==> config.mk <==
export PLATFORM = ihp-sg13g2
export DESIGN_NAME = demux8_stream
export DESIGN_NICKNAME = d
export VERILOG_FILES = /design/src/rtl/demux8_stream.sv
export SDC_FILE = /design/constraint.sdc
export NUM_CORES = 1
export LEC_CHECK = 0
export ABC_AREA = 1
export BUFFER_PORTS_ARGS = -buffer_cell sg13g2_buf_2
export CAP_MARGIN = 20
export CORE_UTILIZATION = 50
export DETAILED_ROUTE_END_ITERATION = 16
export PLACE_DENSITY_LB_ADDON = 0.05
export SYNTH_ARGS = -nofsm -noshare
export SYNTH_HDL_FRONTEND = slang
export SYNTH_SLANG_ARGS = --single-unit
==> constraint.sdc <==
create_clock -name clk -period 1.45 [get_ports clk]
set_input_delay 0.0725 -clock clk [delete_from_list [all_inputs] [get_ports clk]]
set_output_delay 0.0725 -clock clk [all_outputs]
set_load 0.1 [all_outputs]
==> src/rtl/demux8_stream.sv <==
// 1-to-2 stream demultiplexer: each accepted input byte lands in the one-entry
// output register of channel A or B, chosen by s or by a round-robin pointer.
module demux8_stream #(
  parameter int WIDTH = 8,
  parameter int CNTW  = 8
) (
  input  logic             clk,
  input  logic             rst_n,
  input  logic [WIDTH-1:0] in_data,
  input  logic             in_valid,
  output logic             in_ready,
  input  logic             s,
  input  logic             mode,
  output logic [WIDTH-1:0] a_data,
  output logic             a_valid,
  input  logic             a_ready,
  output logic [WIDTH-1:0] b_data,
  output logic             b_valid,
  input  logic             b_ready,
  output logic [CNTW-1:0]  cnt_a,
  output logic [CNTW-1:0]  cnt_b
);

  // Handshake: a transfer happens on a rising edge where valid && ready; the
  // producer holds data/valid until then, and ready never waits on valid.

  localparam logic [CNTW-1:0] CNT_ONE = {{(CNTW-1){1'b0}}, 1'b1};

  logic rr;
  logic dest;
  logic dest_valid;
  logic dest_ready;
  logic accept;
  logic load_a;
  logic load_b;
  logic a_fire;
  logic b_fire;

  always_comb begin
    dest       = mode ? rr : s;
    dest_valid = dest ? b_valid : a_valid;
    dest_ready = dest ? b_ready : a_ready;
  end

  // A full register still accepts when it is draining on the same edge.
  assign in_ready = !dest_valid || dest_ready;
  assign accept   = in_valid && in_ready;
  assign load_a   = accept && !dest;
  assign load_b   = accept && dest;
  assign a_fire   = a_valid && a_ready;
  assign b_fire   = b_valid && b_ready;

  always_ff @(posedge clk or negedge rst_n) begin
    if (!rst_n) begin
      a_data  <= '0;
      a_valid <= 1'b0;
      b_data  <= '0;
      b_valid <= 1'b0;
      cnt_a   <= '0;
      cnt_b   <= '0;
      rr      <= 1'b0;
    end else begin
      if (load_a) begin
        a_data  <= in_data;
        a_valid <= 1'b1;
      end else if (a_fire) begin
        a_valid <= 1'b0;
      end

      if (load_b) begin
        b_data  <= in_data;
        b_valid <= 1'b1;
      end else if (b_fire) begin
        b_valid <= 1'b0;
      end

      if (a_fire) cnt_a <= cnt_a + CNT_ONE;
      if (b_fire) cnt_b <= cnt_b + CNT_ONE;

      // The pointer only advances on a real round-robin accept.
      if (accept && mode) rr <= ~rr;
    end
  end

endmodule

# Yosys cells after proc, flatten, opt, wreduce, memory -nomap -nowiden
# Index checks and enable logic that the tools add are counted.
# classes
n_addsub	2
n_mul	0
div	0
order_cmp	0
eq_ne	0
shifts	0
mux	7
bitwise	1
n_reduce_logical	11
# ops
cell	n
$add 8x1->8 const B	2
$mux 1	7
$logic_and 1x1->1	6
$reduce_bool 2->1	2
$logic_not 1->1	2
$logic_or 1x1->1	1
$not 1->1	1
# totals
register_bits	35
latch_bits	0
mem_bits_rw	0
romBits	0
memories	0

# Depth between registers and ports, before layout
# Gate-level depths: netlist of run 1.
# logic_depth
depth_word	7
ltp_mapped	8
ltp_nobuf	7

# Worst setup path after synthesis of run 1
# OpenSTA, ideal clock, no wires.
# synth_timing
kind	register -> register
from	register b_valid
to	register rr
arrival_time_ns	1.381
required_time_ns	1.321
slack_ns	-0.060
path_stages_with_launch	6
path_cell_list	dfrbpq_1 nand2b_1 nand2_1 nand2_1 nand2b_1 xnor2_1
# synth_between
elab_chain_cells	5
# synth_lines
element	line_no	rtl
from (decl)	18	output logic b_valid,
from (signal assigned)	58	b_valid <= 1'b0;
from (signal assigned)	72	b_valid <= 1'b1;
from (signal assigned)	74	b_valid <= 1'b0;
$mux 1	41	dest_valid = dest ? b_valid : a_valid;
$logic_not 1->1	46	assign in_ready = !dest_valid || dest_ready;
$logic_or 1x1->1	46	
via in_ready	11	output logic in_ready,
$logic_and 1x1->1	47	assign accept = in_valid && in_ready;
$logic_and 1x1->1	81	if (accept && mode) rr <= ~rr;
to (signal assigned)	81	
to (decl)	29	logic rr;
# The timed path passes the listed nets, and every way through them passes these cells.
# A chain may end at the register's enable or synchronous reset.

# Worst setup path in the final report of run 1
# layout_timing
from	register rr
to	output port in_ready
# layout_between
elab_chain_cells	4
elab_cells_between_ends	5
# layout_lines
element	line_no	rtl
$mux 1 (*)	40	dest = mode ? rr : s;
$mux 1	41	
$logic_not 1->1	46	
$logic_or 1x1->1 (*)	46	
to (decl)	11	
# Every way passes the cells marked *; elsewhere a longest branch is shown, timed or not.

==> results_dict.tcl, run 1 <==
set metrics [dict create \
    status "complete, no violations" \
    grt_use_metal2_pct 14.6 \
    path_cells "nand2_1, nand2_1, nand2_1, nand2_2, buf_2" \
    power.switching_fraction_pct 43.5 \
    cts_setup_buffers 0 \
    clkTransAtPathRegs_ns 0.04 \
    worst_ep_required_time_ns 1.38 \
    rows 19 \
    viasPerCell 5.13 \
    final_layout_size_suffix_gt1_share_pct 29.8 \
    first_global_vias 1208 \
    diodes 0 \
    whs_ns 0.0476 \
    cts_buffer_depth 2 \
    dieWidth_um 109 \
    layout_common_cells "50 x buf_2, 35 x dfrbpq_1, 31 x nand2_1" \
    layout.cells.most_common "buf_2" \
    leakagePower_nw 141 \
    fin_crit_sh_pct 65.9 \
    yosys.area.top_type "dfrbpq_1" \
    cts_made_buffers 9 \
    cts_max_level 3 \
    finalNetCount 230 \
    syn_avg_cell_area_um2 18.4 \
    dr.pass1.iters 4 \
    netlist.area_leader.share_pct 62.1 \
    p_comb_share_pct 42.3 \
    grt_overflow 0 \
    top_usage_layer "Metal2" \
    final_max_slew_viol_count 0 \
    grt_max_degree 9 \
    drt_iter0_markers 43 \
    wirelength_um 4720 \
    p_int_w 0.00235 \
    port_buffers 49 \
    n_tap_cell 0 \
    dp_hpwl_um 3780 \
    vias 1118 \
    antenna_found_initial 0 \
    metal3_usage_pct 9.48 \
    fin_skew_ns 0.00352 \
    clkPwrFrac_pct 11.0 \
    yosys.cell_types.count 18 \
    holdBufCountCts 0 \
    synth_area_um2 2760 \
    min_path_type "input pin to register" \
    regArea_um2 1710 \
    arrival_ns 0.88 \
    syn_to_final_growth_pct 21.4 \
    ir_worst_vdd_mv 12.4 \
    clock-sinks 35 \
    max_freq_mhz 1050 \
    postLayoutCoreUtil_pct 63.1 \
    synth_seq_cells 35 \
    ys_warn_count 1 \
    critPathMaxFanout 2 \
    pwr-share-seq_pct 46.7 \
    critPathLaunchType "register" \
    clockRootBuffer "buf_4" \
    path_class "register to primary output" \
    routabilityCongestion 0.523 \
    wl_per_cell_um 21.7 \
    setup-tns-final_ns 0 \
    io_pins 50 \
    cp-end-kind "primary output" \
    cts_tree "built" \
    worst_pin_slew_ns 0.224 \
    slowest_stage "buf_2" \
    synth_fp_nets 165 \
    cap_violations 0 \
    cp_top_family "simple AND/OR/NAND/NOR gates" \
    rsz0062_at_grt "no" \
    drv_fanout 0 \
    die_y_um 109 \
    final_antenna_net_count 0 \
    drc 0 \
    yosys-top-cells-area "dfrbpq_1 62%, nand2_1 8.4%, o21ai_1 5.9%" \
    finalPower_w 0.00417 \
    n_fill_cell 276 \
    cts-resized-gates 0 \
    relSlewSlack_pct 91.1 \
    clk_latency_ns 0.22 \
    grt_pass1_wl_um 7360 \
    hold_violations 0 \
    die_area_um2 11900 \
    core_area_um2 5310 \
    multiInputGateArea_um2 858 \
    synth_seq_area_share_pct 62.1 \
    syn_inst 150 \
    cp_common_cell "nand2_1" \
    setup_viol 0 \
    min_period_ns 0.956 \
    power.switching_w 0.00181 \
    power_density_nw_per_um2 1240 \
    slowest_delay_ns 0.22 \
    track_usage_pct 5.84 \
    start_util_pct 52.0 \
    grtUsagemetal4_pct 0 \
    path_buf_inv 1 \
]
power by group through the flow:
| stage | Sequential [W] | Combinational [W] | Clock [W] |
|---|---|---|---|
| after floorplan | 0.00307 | 0.000322 | 0 |
| after global routing | 0.00198 | 0.00184 | 0.000514 |
| after CTS | 0.00195 | 0.00178 | 0.000475 |
| after global placement | 0.00195 | 0.00176 | 0 |
| final | 0.00195 | 0.00176 | 0.000458 |
| after detailed placement | 0.00197 | 0.00178 | 0 |
worst reg2reg max path, stage by stage (launching register included):
cell and delay, ns:
dfrbpq_1 0.19, nand2b_1 0.06, nand3_1 0.11, nand2b_1 0.18, buf_1 0.16, o21ai_1 0.10
cell usage after synthesis, drive strengths merged:
| master | instances |
|---|---|
| inv | 20 |
| xnor2 | 7 |
| buf | 4 |
| dfrbpq | 35 |
| and2 | 1 |
| nand3 | 6 |
| nand2 | 35 |
| nor3 | 4 |
| nand2b | 4 |
| xor2 | 4 |
| nand4 | 4 |
| nor2b | 6 |
| o21ai | 18 |
| a21oi | 2 |
per-stage QoR:
step	setup WS, ns	std cells	instance area, um2
detailed placement	0.526	204	3190
CTS	0.479	218	3350
global placement	0.554	204	3190
global route	0.396	218	3350
floorplan	0.167	150	2770
finish	0.494	218	3350
area by class of cell:
class	count	share of cell area, %
clock inverters	5	0.812
repair buffers	58	15.3
flip-flops and latches	35	51.2
clock buffers	9	3.90
multi-input cells	91	25.6
inverters	20	3.25
per-layer routing:
metal | share of wire [%] | routed length, um
Metal5 | 0 | 0
Metal4 | 1.3 | 63
Metal2 | 53 | 2510
Metal3 | 46 | 2150
cell families after synthesis:
group                  after synthesis  synth area share [%]
XOR/XNOR                            11                  5.78
AND/OR/NAND/NOR                     60                  18.6
buffers and inverters               24                  6.96
flip-flops                          35                  62.1
AO/OA/AOI/OAI                       20                  6.57
state kept, by name, indices dropped and copies added (netlist names):
name     count
b_data       8
a_valid      1
cnt_b        8
rr           1
a_data       8
b_valid      1
cnt_a        8
worst paths after layout:
check | start | end | slack, ns | depth (start not counted)
worst max-delay path | rr | in_ready | 0.49 | 5
worst min-delay path | in_data[7] | a_data[7] | 0.05 | 3
worst max register to register | a_valid | a_data[4] | 0.52 | 5
worst min register to register | cnt_b[7] | cnt_b[7] | 0.28 | 1
max in group asynchronous | rst_n | cnt_b[7] | 0.95 | 3
min in group asynchronous | rst_n | b_data[5] | 0.11 | 1
(Power assumes the default switching activity.)
==> inputs of run 2 (changes only) <==
Settings changed: CORE_UTILIZATION 50 to 46.
Clock period 1.45 ns to 0.8 ns, I/O delays scaled along.
==> run 2 against run 1 <==
  * The run now ends with setup timing unresolved
  * Combinational power up 110%
  * Clock-buffer cell count up 2
  * Worst setup slack worse by 0.55 ns
  * Register-to-register slack worse by 0.55 ns
  * Highest routed layer unchanged
==> results_dict.tcl, run 2 (synthesis results as in run 1) <==
set metrics [dict create \
    critPathMaxFanout 2 \
    arrival_ns 0.81 \
    cts_max_level 3 \
    cap_violations 0 \
    final_antenna_net_count 0 \
    grt_overflow 0 \
    track_usage_pct 5.98 \
    ff2ff_path_depth 6 \
    worstHoldStart "in_data[6]" \
    clock-sinks 35 \
    n_tap_cell 0 \
    rr_endpoint "cnt_a[6]" \
    grt_pass1_wl_um 8090 \
    min_path_type "input pin to register" \
    path_class "register to primary output" \
    drt_iter0_markers 26 \
    grt_max_degree 9 \
    wirelength_um 5200 \
    rrSetupSlack_ns -0.03 \
    setup_viol 23 \
    finalNetCount 260 \
    cts_buffer_depth 2 \
    critPathLaunchType "register" \
    violations "setup timing" \
    power.switching_w 0.00343 \
    die_area_um2 12700 \
    postLayoutCoreUtil_pct 65.5 \
    fin_cells 250 \
    max_freq_mhz 1170 \
    port_buffers 49 \
    slowest_stage "dfrbpq_2" \
    wl_per_cell_um 20.8 \
    whs_endpoint "b_data[6]" \
    relSlewSlack_pct 90.9 \
    io_pins 50 \
    fin_crit_sh_pct 107 \
    clkPwrFrac_pct 10.8 \
    fin_skew_ns 0.00498 \
    cts_made_buffers 9 \
    final_layout_size_suffix_gt1_share_pct 44.4 \
    clockRootBuffer "buf_4" \
    final_area_um2 3800 \
    dieWidth_um 112 \
    dp_hpwl_um 4010 \
    drv_fanout 0 \
    dr.pass1.iters 4 \
    r2r-start "a_valid" \
    place_area_um2 3360 \
    p_comb_share_pct 45.6 \
    diodes 0 \
    slowest_delay_ns 0.19 \
    pwr-share-seq_pct 43.6 \
    min_period_ns 0.853 \
    p_int_w 0.00466 \
    first_global_vias 1295 \
    whs_ns 0.0150 \
    start_util_pct 47.6 \
    leakagePower_nw 149 \
    dpl.cell_count 217 \
    path_cells "nand2b_1, nand3_1, buf_1, nand2_2, buf_8" \
    clk_latency_ns 0.22 \
    status "finished, violations left" \
    routabilityCongestion 0.485 \
    power_density_nw_per_um2 2130 \
    rsz0062_at_grt "yes" \
    die_y_um 112 \
    timing.final.ws_setup_ns -0.0529 \
    power.switching_fraction_pct 42.3 \
    worst_pin_slew_ns 0.228 \
    syn_to_final_growth_pct 37.8 \
    worst_ep_required_time_ns 0.76 \
    clkTransAtPathRegs_ns 0.04 \
    rows 20 \
    setup-tns-final_ns -0.372 \
    vias 1241 \
    antenna_found_initial 0 \
    final_max_slew_viol_count 0 \
    drc 0 \
    cts_tree "built" \
    ir_worst_vdd_mv 25.9 \
    cp-end-kind "primary output" \
    hold_violations 0 \
    viasPerCell 4.96 \
    layout.cells.most_common "buf_2" \
    hold_depth 3 \
    layout_common_cells "57 x buf_2, 24 x nand2_1, 23 x inv_1, 23 x buf_1" \
    core_area_um2 5810 \
]
==> run 2: changes by cell type in the layout (fill, tap and decap cells not counted), sizes merged <==
cell / previous run / this run
buf: 67 / 98
dlygate4sd3: 0 / 1
==> run 2: worst max-delay path by stage <==
stage | start | slack [ns] | cells after the start | endpoint
after floorplan | b_valid | -0.30 | 5 | rr
after global routing | a_valid | -0.13 | 5 | in_ready
after CTS | a_valid | -0.06 | 5 | in_ready
after detailed placement | cnt_a[2] | -0.04 | 5 | cnt_a[6]
final | a_valid | -0.05 | 5 | in_ready
after global placement | cnt_a[2] | -0.01 | 5 | cnt_a[6]
==> run 2: stage by stage <==
step	power (W)	setup WS [ns]
global placement	0.00694	-0.0116
detailed placement	0.00700	-0.0426
finish	0.00809	-0.0529
CTS	0.00801	-0.0575
floorplan	0.00625	-0.296
global route	0.00841	-0.126
==> run 2: what timing repair did <==
action | in CTS | in global routing
pin swaps | 5 | 6
endpoints found under the hold margin | 0 | 1
hold buffers | 0 | 1
resized for setup | 10 | 16
setup buffers | 12 | 5
setup endpoints to repair | 24 | 36
==> run 2: critical path: cells and delay by family, from the launching register on <==
family	cells	cell delay, ns
buffers and inverters	2	0.20
DFF	1	0.19
and+or+nand+nor	3	0.20
==> run 2: power groups by stage <==
stage / Sequential (W) / Combinational (W) / Clock [W]
3_5_place_dp: 0.00358 / 0.00342 / 0
6_report: 0.00352 / 0.00369 / 0.000875
4_1_cts: 0.00352 / 0.00359 / 0.000899
3_3_place_gp: 0.00356 / 0.00339 / 0
2_1_floorplan: 0.00564 / 0.000613 / 0
5_1_grt: 0.00358 / 0.00385 / 0.000978
==> run 2: per-layer routing <==
layer | global-route usage (%) | routed length, um
Metal3 | 9.04 | 2150
Metal4 | 0 | 17
Metal5 | 0 | 0
Metal2 | 15.7 | 3030
==> run 2: cell type report <==
type / count / area, um2
repair buffers: 88 / 871
clock inverters: 5 / 27.2
clock buffers: 11 / 145
fillers: 307 / 2000
multi-input cells: 91 / 904
inverters: 20 / 112
flip-flops and latches: 35 / 1750
==> inputs of run 3 (changes only) <==
Settings changed: PLACE_DENSITY set to 0.78, PLACE_DENSITY_LB_ADDON 0.05 to unset.
==> run 3 against run 2 <==
  * The flow still finishes with violations (setup timing)
  * Power hardly changed
  * Worst setup slack improved by 0.0039 ns
  * Clock power grew 0.7%
  * Largest cell class unchanged
  * Clock-buffer cell count unchanged
  * Core utilization decreased by 0.38 points
  * Global-route usage grew 0.12 points
  * Die area is the same
  * Sequential cell count stayed put
  * Critical path type is now register to register
  * Largest power group unchanged
  * Clock skew up 0.0013 ns
  * Wire length up 5.0%
==> results_dict.tcl, run 3 (synthesis results as in run 1) <==
set metrics [dict create \
    layout_common_cells "50 x buf_2, 27 x buf_1, 23 x inv_1" \
    drt_iter0_markers 49 \
    cts_buffer_depth 2 \
    final_layout_size_suffix_gt1_share_pct 43.5 \
    worst_ep_required_time_ns 0.89 \
    relSlewSlack_pct 91.0 \
    wirelength_um 5460 \
    cap_violations 0 \
    setup-tns-final_ns -0.650 \
    layout.cells.most_common "buf_2" \
    grt_overflow 0 \
    syn_to_final_growth_pct 37.0 \
    timing.final.ws_setup_ns -0.0489 \
    fin_crit_sh_pct 106 \
    track_usage_pct 6.09 \
    n_fill_cell 287 \
    cts_tree "built" \
    violations "setup timing" \
    start_util_pct 47.6 \
    diodes 0 \
    drv_fanout 0 \
    power_density_nw_per_um2 2140 \
    n_tap_cell 0 \
    vias 1257 \
    clockRootBuffer "buf_4" \
    first_global_vias 1239 \
    io_pins 50 \
    dpl.cell_count 222 \
    min_path_type "input pin to register" \
    worst_pin_slew_ns 0.226 \
    viasPerCell 5.07 \
    final_max_slew_viol_count 0 \
    dp_hpwl_um 4190 \
    max_freq_mhz 1180 \
    clkTransAtPathRegs_ns 0.04 \
    fin_skew_ns 0.00628 \
    drc 0 \
    rsz0062_at_grt "yes" \
    setup_viol 20 \
    final_antenna_net_count 0 \
    hold_violations 0 \
    antenna_found_initial 0 \
    routabilityCongestion 0.525 \
    rows 20 \
    critPathMaxFanout 5 \
    status "finished, violations left" \
    min_period_ns 0.849 \
    path_class "register to register" \
    dr.pass1.iters 4 \
    arrival_ns 0.94 \
    cts_max_level 3 \
    ir_worst_vdd_mv 18.2 \
    die_area_um2 12700 \
    dieWidth_um 112 \
    leakagePower_nw 154 \
    fin_cells 248 \
    grt_pass1_wl_um 8090 \
    finalNetCount 258 \
    grt_max_degree 9 \
    wl_per_cell_um 22.0 \
    clk_latency_ns 0.22 \
    clock-sinks 35 \
    core_area_um2 5810 \
    cts_made_buffers 9 \
    die_y_um 112 \
    critPathLaunchType "register" \
    port_buffers 49 \
    cp-end-kind "register" \
]
==> run 3: changes by cell type in the layout (fill, tap and decap cells not counted) <==
| cell | delta |
|---|---|
| nand2_2 | +4 |
| buf_8 | -2 |
| dlygate4sd3_1 | +1 |
| buf_4 | +2 |
| nand2_1 | -4 |
| buf_1 | +4 |
| buf_2 | -7 |
==> run 3: metal layers <==
metal / track usage, % / wire length, um
Metal5: 0 / 0
Metal4: 0 / 187
Metal3: 9.30 / 2290
Metal2: 15.9 / 2980
==> run 3: final timing paths <==
check	startpoint	to	slack [ns]	cells after the start
max	a_valid	a_data[3]	-0.05	5
min	in_data[1]	b_data[1]	0.01	3
max reg2reg	a_valid	a_data[3]	-0.05	5
min reg2reg	cnt_b[7]	cnt_b[7]	0.27	1
max in group asynchronous	rst_n	b_data[7]	0.46	2
min in group asynchronous	rst_n	b_data[6]	0.06	1
==> run 3: stage by stage <==
step	hold WS, ns	setup WS, ns	instance area (um2)	power (W)	utilization, %
final	0.0148	-0.0489	3780	0.00809	65.2
after global routing	0.00259	-0.116	3780	0.00840	65.2
after CTS	0.00660	-0.0561	3630	0.00799	62.5
after detailed placement	0.236	-0.0776	3390	0.00704	58.3
after global placement	0.234	-0.0328	3390	0.00699	58.3
after floorplan	0.137	-0.296	2830	0.00625	-
==> run 3: critical path: stages, from the launching register on <==
cell	delay [ns]
dfrbpq_2	0.19
nand2b_1	0.05
nand3_1	0.09
nand2b_2	0.19
buf_8	0.12
o21ai_1	0.08
==> run 3: layout make-up <==
cell class                      count  area, um2  area share (%)
Inverter                           20        112            2.97
Sequential cell                    35       1750            46.1
Multi-Input combinational cell     91        918            24.3
Clock inverter                      5       27.2           0.719
Clock buffer                       11        145            3.84
Timing Repair Buffer               86        835            22.1
==> run 3: where the power goes <==
group / internal (W) / switching [W]
Clock: 0.000458 / 0.000423
Combinational: 0.000891 / 0.00274
Sequential: 0.00328 / 0.000299
Total: 0.00463 / 0.00346
==> run 3: timing repair <==
| action | in CTS | in global routing |
|---|---|---|
| hold endpoints to repair | 1 | 1 |
| gates resized for setup | 7 | 20 |
| cloned | 0 | 0 |
| pin swaps | 1 | 8 |
| endpoints found under the setup margin | 24 | 33 |
| setup buffers | 3 | 5 |
| hold buffers | 1 | 1 |
